<file path="src/rtl/fp_pkg.sv">
// Shared types and width/bias helpers for the floating-point unpack stream.
package fp_pkg;

    typedef struct packed {
        logic nan;
        logic inf;
        logic zero;
        logic subn;
    } fp_class_t;

    function automatic int unsigned bias(input int unsigned exp_w);
        return (32'd1 << (exp_w - 32'd1)) - 32'd1;
    endfunction

    // Two extra bits cover bias+1 and the most negative normalised subnormal exponent.
    function automatic int unsigned out_exp_w(input int unsigned exp_w);
        return exp_w + 32'd2;
    endfunction

    function automatic int unsigned lzc_w(input int unsigned width);
        return $clog2(width + 32'd1);
    endfunction

endpackage

</file>
<file path="src/rtl/fp_lzc.sv">
// Leading-zero counter: number of zero bits above the most significant set bit.
module fp_lzc
    import fp_pkg::*;
#(
    parameter int unsigned WIDTH = 23
) (
    input  logic [WIDTH-1:0]          value,
    output logic [lzc_w(WIDTH)-1:0]   count
);

    localparam int unsigned CNT_W = lzc_w(WIDTH);

    logic found;

    always_comb begin
        count = '0;
        found = 1'b0;
        for (int i = WIDTH - 1; i >= 0; i--) begin
            if (!found) begin
                if (value[i]) begin
                    found = 1'b1;
                end else begin
                    count = count + CNT_W'(1);
                end
            end
        end
    end

endmodule

</file>
<file path="src/rtl/fp_unpack_stream.sv">
// Two-stage IEEE-754 unpacker with valid/ready on both sides: S1 classifies, S2 normalises.
// Define FP_UNPACK_NORM_EN to normalise subnormals through a leading-zero count.
module fp_unpack_stream
    import fp_pkg::*;
#(
    parameter int unsigned EXP_W = 8,
    parameter int unsigned MAN_W = 23
) (
    input  logic                         clk,
    input  logic                         rst_n,
    input  logic [EXP_W+MAN_W:0]         in_data,
    input  logic                         in_valid,
    output logic                         in_ready,
    output logic                         out_valid,
    input  logic                         out_ready,
    output logic                         out_sign,
    output logic [out_exp_w(EXP_W)-1:0]  out_exp,
    output logic [MAN_W:0]               out_sig,
    output logic                         out_nan,
    output logic                         out_inf,
    output logic                         out_zero,
    output logic                         out_subn
);

    localparam int unsigned       OW       = out_exp_w(EXP_W);
    localparam logic [OW-1:0]     BIAS_V   = OW'(bias(EXP_W));
    localparam logic [OW-1:0]     ONE_V    = OW'(1);
    localparam logic [OW-1:0]     EXP_SPEC = BIAS_V + ONE_V;
    localparam logic [OW-1:0]     EXP_SUBN = ONE_V - BIAS_V;

    logic [EXP_W-1:0] in_exp;
    logic [MAN_W-1:0] in_man;
    fp_class_t        in_cls;
    logic             accept;
    logic             load2;

    logic             v1_q, sign1_q;
    logic [EXP_W-1:0] exp1_q;
    logic [MAN_W-1:0] man1_q;
    fp_class_t        cls1_q;

    logic             v2_q, sign2_q;
    logic [OW-1:0]    exp2_q;
    logic [MAN_W:0]   sig2_q;
    fp_class_t        cls2_q;

    logic [OW-1:0]    exp_d;
    logic [MAN_W:0]   sig_d;

    assign in_exp = in_data[EXP_W+MAN_W-1:MAN_W];
    assign in_man = in_data[MAN_W-1:0];

    always_comb begin
        in_cls      = '0;
        in_cls.nan  = (&in_exp) && (|in_man);
        in_cls.inf  = (&in_exp) && !(|in_man);
        in_cls.zero = !(|in_exp) && !(|in_man);
        in_cls.subn = !(|in_exp) && (|in_man);
    end

    assign load2    = !v2_q || out_ready;
    assign in_ready = rst_n && (!v1_q || load2);
    assign accept   = in_valid && in_ready;

`ifdef FP_UNPACK_NORM_EN
    logic [lzc_w(MAN_W)-1:0] lz_cnt;
    logic [MAN_W-1:0]        man_shift;

    fp_lzc #(
        .WIDTH (MAN_W)
    ) u_lzc (
        .value (man1_q),
        .count (lz_cnt)
    );

    // Shifting by z leaves the leading one at the top; the extra place is the appended zero.
    assign man_shift = man1_q << lz_cnt;
`endif

    always_comb begin
        exp_d = '0;
        sig_d = '0;
        if (cls1_q.zero) begin
            exp_d = '0;
            sig_d = '0;
        end else if (cls1_q.nan || cls1_q.inf) begin
            exp_d = EXP_SPEC;
            sig_d = {1'b0, man1_q};
        end else if (cls1_q.subn) begin
`ifdef FP_UNPACK_NORM_EN
            exp_d = EXP_SUBN - OW'(lz_cnt) - ONE_V;
            sig_d = {man_shift, 1'b0};
`else
            exp_d = EXP_SUBN;
            sig_d = {1'b0, man1_q};
`endif
        end else begin
            exp_d = OW'(exp1_q) - BIAS_V;
            sig_d = {1'b1, man1_q};
        end
    end

    always_ff @(posedge clk) begin
        if (!rst_n) begin
            v1_q    <= 1'b0;
            sign1_q <= 1'b0;
            exp1_q  <= '0;
            man1_q  <= '0;
            cls1_q  <= '0;
        end else if (accept) begin
            v1_q    <= 1'b1;
            sign1_q <= in_data[EXP_W+MAN_W];
            exp1_q  <= in_exp;
            man1_q  <= in_man;
            cls1_q  <= in_cls;
        end else if (load2) begin
            v1_q    <= 1'b0;
        end
    end

    always_ff @(posedge clk) begin
        if (!rst_n) begin
            v2_q    <= 1'b0;
            sign2_q <= 1'b0;
            exp2_q  <= '0;
            sig2_q  <= '0;
            cls2_q  <= '0;
        end else if (load2) begin
            v2_q <= v1_q;
            if (v1_q) begin
                sign2_q <= sign1_q;
                exp2_q  <= exp_d;
                sig2_q  <= sig_d;
                cls2_q  <= cls1_q;
            end
        end
    end

    assign out_valid = v2_q;
    assign out_sign  = sign2_q;
    assign out_exp   = exp2_q;
    assign out_sig   = sig2_q;
    assign out_nan   = cls2_q.nan;
    assign out_inf   = cls2_q.inf;
    assign out_zero  = cls2_q.zero;
    assign out_subn  = cls2_q.subn;

endmodule

</file>
<file path="config.mk">
export PLATFORM = ihp-sg13g2
export DESIGN_NAME = fp_unpack_stream
export DESIGN_NICKNAME = d
export VERILOG_FILES = /design/src/rtl/fp_pkg.sv /design/src/rtl/fp_lzc.sv /design/src/rtl/fp_unpack_stream.sv
export SDC_FILE = /design/constraint.sdc
export NUM_CORES = 1
export LEC_CHECK = 0
export ABC_AREA = 1
export CORE_ASPECT_RATIO = 2
export CORE_MARGIN = 20
export CORE_UTILIZATION = 25
export CTS_BUF_LIST = sg13g2_buf_8 sg13g2_buf_16
export CTS_CLUSTER_SIZE = 5
export DETAILED_ROUTE_END_ITERATION = 10
export DONT_BUFFER_PORTS = 1
export GPL_TIMING_DRIVEN = 0
export MAX_ROUTING_LAYER = Metal4
export PLACE_DENSITY = 0.51
export SETUP_SLACK_MARGIN = 0.15
export SYNTH_ARGS = -nofsm -noshare
export SYNTH_HDL_FRONTEND = slang
export SYNTH_SLANG_ARGS = --single-unit
</file>
<file path="constraint.sdc">
create_clock -name clk -period 1.25 [get_ports clk]
set_input_delay 0.1875 -clock clk [delete_from_list [all_inputs] [get_ports clk]]
set_output_delay 0.1875 -clock clk [all_outputs]
set_load 0.01 [all_outputs]
</file>
==> flow_summary.json, run 1 <==
{
  "status": "complete, but fails checks",
  "violations": "max-fanout violations",
  "nWellTaps": 0,
  "area_delta_synth_final_pct": 44.4,
  "io_pins": 77,
  "maxCapViolCount": 0,
  "ir_drop_v": 0.0108,
  "end_kind": "output port",
  "syn-cell-area_um2": 6010,
  "syn_area_per_cell_um2": 17.1,
  "hold_depth": 2,
  "route.detailed.drc": 0,
  "final_util_pct": 36.8,
  "grt_use_total_pct": 7.42,
  "rsz0062_at_grt": "true",
  "path_clk_slew_ns": 0.03,
  "reg2reg_depth": 10,
  "io_buffers": 0,
  "ant_nets": 0,
  "startpoint_type": "flip-flop",
  "hold_violations": 0,
  "clock-sinks": 76,
  "die_x_um": 150,
  "cts_max_level": 4,
  "insertedDiodeCount": 0,
  "first_pass_iters": 4,
  "synth_top_cell_area_share_pct": 62.0,
  "hpwlAfterDp_um": 11600,
  "cts.path.max_buffers": 2,
  "grt_pass1_wl_um": 21800,
  "yosysWarnings": 1,
  "fillers": 1491,
  "finClkSkew_ns": 0.00286,
  "clk_latency_ns": 0.30,
  "synth_ff_type": "dfrbpq_1",
  "period_share_pct": 89.9,
  "multi_input_area_um2": 1930,
  "crit_path_max_fanout": 3,
  "synth_cells": 351,
  "seq_area_frac_synth_pct": 62.0,
  "worstMarginPinSlew_ns": 0.263,
  "place_congestion": 0.612,
  "fmax_mhz": 890,
  "arrival_ns": 0.94,
  "die_area_um2": 38800,
  "slew_headroom_pct": 89.5,
  "synth.distinct_cells": 22,
  "power.leakage_nw": 990,
  "setup_tns_ns": 0,
  "path_class": "flip-flop to output port",
  "cts_tree": "done",
  "antenna_found_initial": 0,
  "num_rows": 57,
  "power_density_nw_per_um2": 770,
  "post_drt_wl_per_cell_um": 28.3,
  "cts_buffers": 17,
  "hold_path_class": "primary input to flip-flop",
  "period_minus_slack_ns": 1.12,
  "cp.required_ns": 1.06,
  "synthTopCellsByArea": "dfrbpq_1, nand3_1, o21ai_1",
  "grt_pass1_vias": 2927,
  "core_area_um2": 23600,
  "grt_max_degree": 17,
  "nets": 556,
  "start_util_pct": 25.5,
  "synth_top_cell_by_area": "dfrbpq_1",
  "timing.hold.ws_ns": 0.0146,
  "finalPower_w": 0.00668,
  "regArea_um2": 3730,
  "gr-total-overflow": 0,
  "drv_fanout": 1,
  "synth-seq-cells": 76,
  "viasPerCell": 5.39,
  "drive_gt1_share_pct": 16.3,
  "setup_viol": 0,
  "slew_violations": 0,
  "dr_total_vias": 2813,
  "drt_iter0_markers": 100,
  "die_y_um": 259,
  "dpl_cell_area_um2": 6700,
  "fin_area_um2": 8670,
  "finalWirelength_um": 14800,
  "cts_root_buf": "buf_8"
}
## registers in the layout, summed over array words and instances, names as in the netlist
name / flops
out_subn: 1
man1_q: 23
sign1_q: 1
out_inf: 1
out_exp: 9
out_sign: 1
v1_q: 1
out_sig: 24
cls1_q: 4
out_valid: 1
out_zero: 1
out_nan: 1
exp1_q: 8
## worst max-delay path, cell delays in order (launching register included)
cell	delay, ns
dfrbpq_2	0.20
nand2b_2	0.07
nor2_2	0.08
buf_1	0.08
buf_1	0.07
buf_2	0.09
nor2_2	0.05
## synthesized netlist by cell type, drive strengths merged (4+ instances only)
cell and n:
dfrbpq 76, inv 47, nand3 36, o21ai 36, nor2 32, nand2 26
a21oi 24, a22oi 24, buf 22, nand2b 8, nand4 6, nor3 5
nor4 4
## cell families after synthesis
logic type	synth area share, %
buffers and inverters	7.10
and+or+nand+nor	17.2
other	0.121
AOI/OAI and AO/OA	13.4
xor gates and xnor gates	0.242
DFF	62.0
## path summary, 6_finish.rpt
path                      startpoint                       end  slack [ns]
max reg2reg   out_valid$_SDFFE_PN0P_  out_sig[20]$_SDFFE_PN0P_        0.16
min                       in_data[5]    man1_q[5]$_SDFFE_PN0P_        0.01
min reg2reg  man1_q[14]$_SDFFE_PN0P_   man1_q[14]$_SDFFE_PN0P_        0.29
max           out_valid$_SDFFE_PN0P_                  in_ready        0.13
## layout make-up
class | instances | area share, %
multi-input combinational | 205 | 22.3
inverter | 47 | 3.01
buffer | 22 | 4.29
clock buffer | 17 | 8.64
tie | 76 | 6.36
clock inverter | 4 | 0.251
timing repair buffer | 75 | 12.2
sequential | 76 | 43.0
## repair_timing
action	4_1_cts	5_1_grt
resized for setup	73	24
hold buffers	8	3
gates cloned	0	0
setup buffers	28	15
endpoints found under the hold margin	8	3
pin swaps	11	16
setup endpoints to repair	66	71
## routing by layer
layer / track usage (%) / share of wire (%) / up-vias / wire length (µm)
Metal5: - / 0 / - / 0
Metal4: 0.149 / 2.2 / 0 / 325
Metal3: 7.61 / 40 / 55 / 5920
Metal2: 14.5 / 58 / 1247 / 8540
Metal1: - / - / 1511 / -
## placed cells by master (no fill, tap or decap), drive strengths merged
cell type	count
a21oi	24
a22oi	24
and2	1
buf	103
dfrbpq	76
dlygate4sd3	11
inv	51
nand2	26
nand2b	8
nand3	36
nand4	6
nor2	32
nor2b	1
nor3	5
nor4	4
o21ai	36
or2	1
tiehi	76
xnor2	1
## per-stage QoR
| stage | cells | worst slack (ns) |
|---|---|---|
| global placement | 426 | -0.0635 |
| CTS | 504 | 0.0451 |
| global route | 522 | 0.0495 |
| detailed placement | 447 | -0.569 |
| floorplan | 426 | 0.223 |
| finish | 522 | 0.127 |
## power by group
part	total, W	switching (W)	internal [W]
Clock	0.00274	0.000820	0.00192
Combinational	0.000431	0.000215	0.000216
Sequential	0.00350	0.0000602	0.00344
Total	0.00668	0.00110	0.00558
Power figures use the tool's default switching activity.
==> inputs of run 2 (changes only) <==
--- a/config.mk
+++ b/config.mk
@@ -5,7 +5,6 @@
 export SDC_FILE = /design/constraint.sdc
 export NUM_CORES = 1
 export LEC_CHECK = 0
-export ABC_AREA = 1
 export CORE_ASPECT_RATIO = 2
 export CORE_MARGIN = 20
 export CORE_UTILIZATION = 25
==> run 2 against run 1 <==
  * The run still ends with max-fanout violations unresolved
  * Combinational power is 9.3% lower
  * Sequential cell count is the same
  * Cell count grew 1.1%
  * Register-to-register slack improved by 0.03 ns
  * Synthesized cell count up 5.1%
  * First-iteration DRC count fell by 13%
  * Clock-buffer cell count unchanged
  * Via count grew 3.7%
  * Setup slack better by 0.0044 ns
  * Hold slack hardly changed
  * Power down 1.1%
==> flow_summary.json, run 2 <==
{
  "power.leakage_nw": 1040,
  "cts_tree": "done",
  "gr-total-overflow": 0,
  "clk_latency_ns": 0.30,
  "power_density_nw_per_um2": 757,
  "grt_pass1_wl_um": 22600,
  "dpl_cell_area_um2": 7040,
  "hpwlAfterDp_um": 12400,
  "status": "complete, but fails checks",
  "synth_top_cell_area_share_pct": 58.9,
  "cts_max_level": 4,
  "crit_end": "in_ready",
  "grt_pass1_vias": 2960,
  "syn-cell-area_um2": 6320,
  "post_drt_wl_per_cell_um": 29.3,
  "startpoint_type": "flip-flop",
  "crit_chain": "nand3b_1 -> buf_1 -> buf_2 -> and2_2",
  "finalPower_w": 0.00660,
  "arrival_ns": 0.93,
  "reg2reg_from": "out_valid$_SDFFE_PN0P_",
  "synth.distinct_cells": 30,
  "final_cell_mix": "tiehi, dfrbpq_1, nand3_1",
  "use_metal4_pct": 0,
  "path_class": "flip-flop to output port",
  "io_pins": 77,
  "largest_reg_flops": 24,
  "yosysWarnings": 1,
  "io_buffers": 0,
  "pre_cts_ws_ns": -0.218,
  "synthTopCellsByArea": "dfrbpq_1, nand3_1, o21ai_1",
  "synth_ff_type": "dfrbpq_1",
  "use_metal2_pct": 14.8,
  "die_area_um2": 40400,
  "hold_path_class": "primary input to flip-flop",
  "layoutNonFillerInstCount": 528,
  "startpoint": "v1_q$_SDFFE_PN0P_",
  "slew_violations": 0,
  "crit_family": "simple AND/OR/NAND/NOR gates",
  "antenna_found_initial": 0,
  "synth_common_cells": "dfrbpq_1, nand3_1, o21ai_1",
  "cts_buffers": 17,
  "hold_violations": 0,
  "cts.path.max_buffers": 2,
  "seq_area_frac_synth_pct": 58.9,
  "insertedDiodeCount": 0,
  "cp.required_ns": 1.06,
  "finalWirelength_um": 15500,
  "drv_fanout": 1,
  "violations": "max-fanout violations",
  "worstMarginPinSlew_ns": 0.307,
  "use_metal3_pct": 7.61,
  "core_area_um2": 24500,
  "reg2reg_slack_ns": 0.19,
  "synth-seq-cells": 76,
  "reg2reg_depth": 8,
  "grt_max_degree": 17,
  "crit_path_max_fanout": 7,
  "max_stage_delay_ns": 0.22,
  "num_rows": 58,
  "ir_drop_v": 0.0353,
  "cts_root_buf": "buf_8",
  "first_pass_iters": 4,
  "period_minus_slack_ns": 1.12,
  "period_share_pct": 89.5,
  "nets": 562,
  "layout_setup_ws_ns": 0.131,
  "path_clk_slew_ns": 0.03,
  "route.detailed.drc": 0,
  "place_congestion": 0.655,
  "maxCapViolCount": 0,
  "syn_area_per_cell_um2": 17.1,
  "layout_commonest_cell": "tiehi",
  "nWellTaps": 0,
  "grt_use_total_pct": 7.50,
  "finClkSkew_ns": 0.00826,
  "worst-path-buf-inv": 2,
  "clock-sinks": 76,
  "post-synth-top-count-cell": "dfrbpq_1",
  "grt.busiest_layer": "Metal2",
  "end_kind": "output port",
  "synth_top_cell_by_area": "dfrbpq_1",
  "cp.depth": 4,
  "slew_headroom_pct": 87.7,
  "area_delta_synth_final_pct": 37.9,
  "rsz0062_at_grt": "true",
  "die_y_um": 265,
  "dp_cells": 468,
  "start_util_pct": 25.8,
  "synth_cells": 369,
  "die_x_um": 152,
  "setup_viol": 0,
  "drt_iter0_markers": 87,
  "reg2reg_to": "out_sig[14]$_SDFFE_PN0P_",
  "fin_area_um2": 8710,
  "slowest_stage": "dfrbpq_2",
  "drive_gt1_share_pct": 10.8,
  "ant_nets": 0,
  "fmax_mhz": 894,
  "dr_total_vias": 2918,
  "viasPerCell": 5.53
}
run 2: metal layers:
| metal | wire, µm | vias up |
|---|---|---|
| Metal4 | 78 | 0 |
| Metal3 | 6350 | 30 |
| Metal2 | 9060 | 1316 |
| Metal5 | 0 | - |
| Metal1 | - | 1572 |
run 2: worst min-delay path by stage:
stage	endpoint	slack [ns]	start	cells after the start
2_1_floorplan	man1_q[0]$_SDFFE_PN0P_	0.27	man1_q[0]$_SDFFE_PN0P_	2
3_3_place_gp	man1_q[0]$_SDFFE_PN0P_	0.28	man1_q[0]$_SDFFE_PN0P_	2
3_5_place_dp	man1_q[19]$_SDFFE_PN0P_	0.28	man1_q[19]$_SDFFE_PN0P_	2
4_1_cts	man1_q[0]$_SDFFE_PN0P_	0.002	in_data[0]	2
5_1_grt	man1_q[10]$_SDFFE_PN0P_	0.004	in_data[10]	2
6_report	exp1_q[6]$_SDFFE_PN0P_	0.02	in_data[29]	2
run 2: cells by family after synthesis:
group,Yosys count,share of synthesized area [%]
XOR/XNOR,4,0.919
multiplexers,1,0.287
flip-flops,76,58.9
AO/OA/AOI/OAI,82,12.1
buffers and inverters,66,8.09
AND/OR/NAND/NOR,139,19.6
other,1,0.115
run 2: area by class of cell:
class | count | area [µm²]
fillers | 1596 | 15800
flip-flops and latches | 76 | 3730
multi-input cells | 226 | 2090
repair buffers | 63 | 978
clock buffers | 17 | 749
tie cells | 76 | 552
plain buffers | 26 | 372
inverters | 40 | 223
clock inverters | 4 | 21.8
run 2: stage by stage:
step	util (%)	hold WS [ns]	setup TNS, ns
6_report	35.5	0.0150	0
5_1_grt	35.5	0.00366	0
4_1_cts	34.3	0.00156	0
3_5_place_dp	28.7	0.282	-7.08
3_3_place_gp	28.0	0.278	0
2_1_floorplan	-	0.267	0
run 2: report_power, final:
part           total (W)  internal, W  switching (W)
sequential       0.00348      0.00343      0.0000575
clock            0.00273      0.00192       0.000802
combinational   0.000391     0.000199       0.000192
total            0.00660      0.00555        0.00105
run 2: what timing repair did:
action,in CTS,in global routing
setup buffers,6,5
hold buffers,22,6
endpoints found under the hold margin,22,6
gates resized for setup,40,17
pin swaps,8,7
endpoints found under the setup margin,63,58
==> inputs of run 3 (changes only) <==
--- a/config.mk
+++ b/config.mk
@@ -8,7 +8,7 @@
 export CORE_ASPECT_RATIO = 2
 export CORE_MARGIN = 20
 export CORE_UTILIZATION = 25
-export CTS_BUF_LIST = sg13g2_buf_8 sg13g2_buf_16
+export CTS_BUF_LIST = sg13g2_buf_16
 export CTS_CLUSTER_SIZE = 5
 export DETAILED_ROUTE_END_ITERATION = 10
 export DONT_BUFFER_PORTS = 1
==> run 3 against run 2 <==
  * Critical path depth is 1 higher
  * Non-clock buffer count is 28 lower
  * Sequential share of layout area rose by 2.2 points
  * Clock skew is essentially flat
  * Wire length shrank 3.0%
  * The flow still finishes with violations (max-fanout violations)
  * Cell count shrank 5.3%
  * Die area is the same
  * Power down 0.14%
  * Clock-buffer cell count unchanged
  * Largest power group unchanged
  * Clock power up 1%
  * Highest routed layer unchanged
  * Combinational power shrank 15%
==> flow_summary.json, run 3 (synthesis results as in run 2) <==
{
  "cts_max_level": 4,
  "area_delta_synth_final_pct": 31.1,
  "regArea_um2": 3730,
  "crit_family": "simple AND/OR/NAND/NOR gates",
  "status": "complete, but fails checks",
  "multi_input_area_um2": 2100,
  "cpMostUsedCell": "buf_1",
  "dp_cells": 468,
  "core_area_um2": 24500,
  "layoutNonFillerInstCount": 500,
  "ir_drop_v": 0.0389,
  "hpwlAfterDp_um": 12400,
  "cts.path.max_buffers": 2,
  "crit_chain": "nand3b_1 -> buf_1 -> buf_1 -> buf_2 -> and2_2",
  "drt_iter0_markers": 94,
  "viasPerCell": 5.58,
  "path_clk_slew_ns": 0.02,
  "cts_tree": "done",
  "num_rows": 58,
  "timing.hold.ws_ns": 0.0786,
  "route.detailed.drc": 0,
  "finClkSkew_ns": 0.00871,
  "die_y_um": 265,
  "power.leakage_nw": 1060,
  "dr_total_vias": 2790,
  "finalWirelength_um": 15000,
  "io_pins": 77,
  "hold_violations": 0,
  "clock-sinks": 76,
  "crit_path_max_fanout": 7,
  "grt_pass1_wl_um": 21900,
  "routed.top_layer": "Metal4",
  "pre_cts_ws_ns": -0.218,
  "slew_headroom_pct": 88.3,
  "wl_metal4_um": 137,
  "layout_commonest_cell": "tiehi",
  "cts_hold_buf": 0,
  "cp.required_ns": 1.06,
  "setup_viol": 0,
  "io_buffers": 0,
  "grt_max_degree": 17,
  "rsz0062_at_grt": "true",
  "worstMarginPinSlew_ns": 0.294,
  "nets": 534,
  "first_pass_iters": 4,
  "fillers": 1619,
  "nWellTaps": 0,
  "hold_path_class": "primary input to flip-flop",
  "maxCapViolCount": 0,
  "period_minus_slack_ns": 1.07,
  "die_area_um2": 40400,
  "cts_buffers": 17,
  "slowest_stage": "dfrbpq_2",
  "cts_root_buf": "buf_16",
  "end_kind": "output port",
  "drive_gt1_share_pct": 12.2,
  "worst-path-buf-inv": 3,
  "period_share_pct": 85.4,
  "hold_depth": 2,
  "drv_fanout": 1,
  "startpoint_type": "flip-flop",
  "layout_setup_ws_ns": 0.183,
  "wl_metal3_um": 6230,
  "insertedDiodeCount": 0,
  "fmax_mhz": 937,
  "final_cell_mix": "tiehi, dfrbpq_1, nand3_1",
  "die_x_um": 152,
  "grt_use_total_pct": 7.30,
  "gr-total-overflow": 0,
  "power_density_nw_per_um2": 796,
  "largest_reg_flops": 24,
  "metal2Wirelength_um": 8650,
  "arrival_ns": 0.88,
  "reg2reg_depth": 4,
  "start_util_pct": 25.8,
  "path_class": "flip-flop to output port",
  "fin_area_um2": 8280,
  "violations": "max-fanout violations",
  "cp.depth": 5,
  "clk_latency_ns": 0.22,
  "slew_violations": 0,
  "max_stage_delay_ns": 0.21,
  "post_drt_wl_per_cell_um": 30.0,
  "dpl_cell_area_um2": 7040,
  "antenna_found_initial": 0,
  "grt_pass1_vias": 2845,
  "place_congestion": 0.655,
  "ant_nets": 0
}
run 3: cell types whose count changed in the layout (fill, tap and decap cells not counted), sizes merged:
cell,change
dlygate4sd3,-28
run 3: power breakdown:
part	switching, W	internal, W
Sequential	0.0000578	0.00343
Clock	0.000803	0.00197
Combinational	0.000181	0.000151
run 3: stage by stage:
stage / util, % / setup TNS, ns / power, W
2_1_floorplan: - / 0 / 0.00368
3_3_place_gp: 28.0 / 0 / 0.00375
3_5_place_dp: 28.7 / -7.08 / 0.00378
4_1_cts: 33.0 / 0 / 0.00661
5_1_grt: 33.8 / 0 / 0.00679
6_report: 33.8 / 0 / 0.00659
run 3: cell type report:
type,count,share of cell area (%)
Sequential cell,76,45.0
Multi-Input combinational cell,226,25.3
Clock buffer,17,9.31
Tie cell,76,6.66
Timing Repair Buffer,35,6.44
Buffer,26,4.31
Inverter,40,2.69
Clock inverter,4,0.263
run 3: worst paths after layout:
check | start | endpoint | slack [ns]
worst max-delay path | v1_q$_SDFFE_PN0P_ | in_ready | 0.18
worst min-delay path | in_data[8] | man1_q[8]$_SDFFE_PN0P_ | 0.08
worst max register to register | exp1_q[0]$_SDFFE_PN0P_ | out_exp[7]$_SDFFE_PN0P_ | 0.22
worst min register to register | man1_q[17]$_SDFFE_PN0P_ | man1_q[17]$_SDFFE_PN0P_ | 0.29
run 3: metal layers:
layer | up-vias | GRT usage, %
Metal5 | - | -
Metal4 | 0 | 0
Metal3 | 30 | 7.50
Metal2 | 1247 | 14.3
Metal1 | 1513 | -
run 3: repair_timing:
item                                    CTS  global route
endpoints found under the setup margin   63            54
setup buffers                             7             4
resized for setup                        39            21
pin swaps                                 8             5
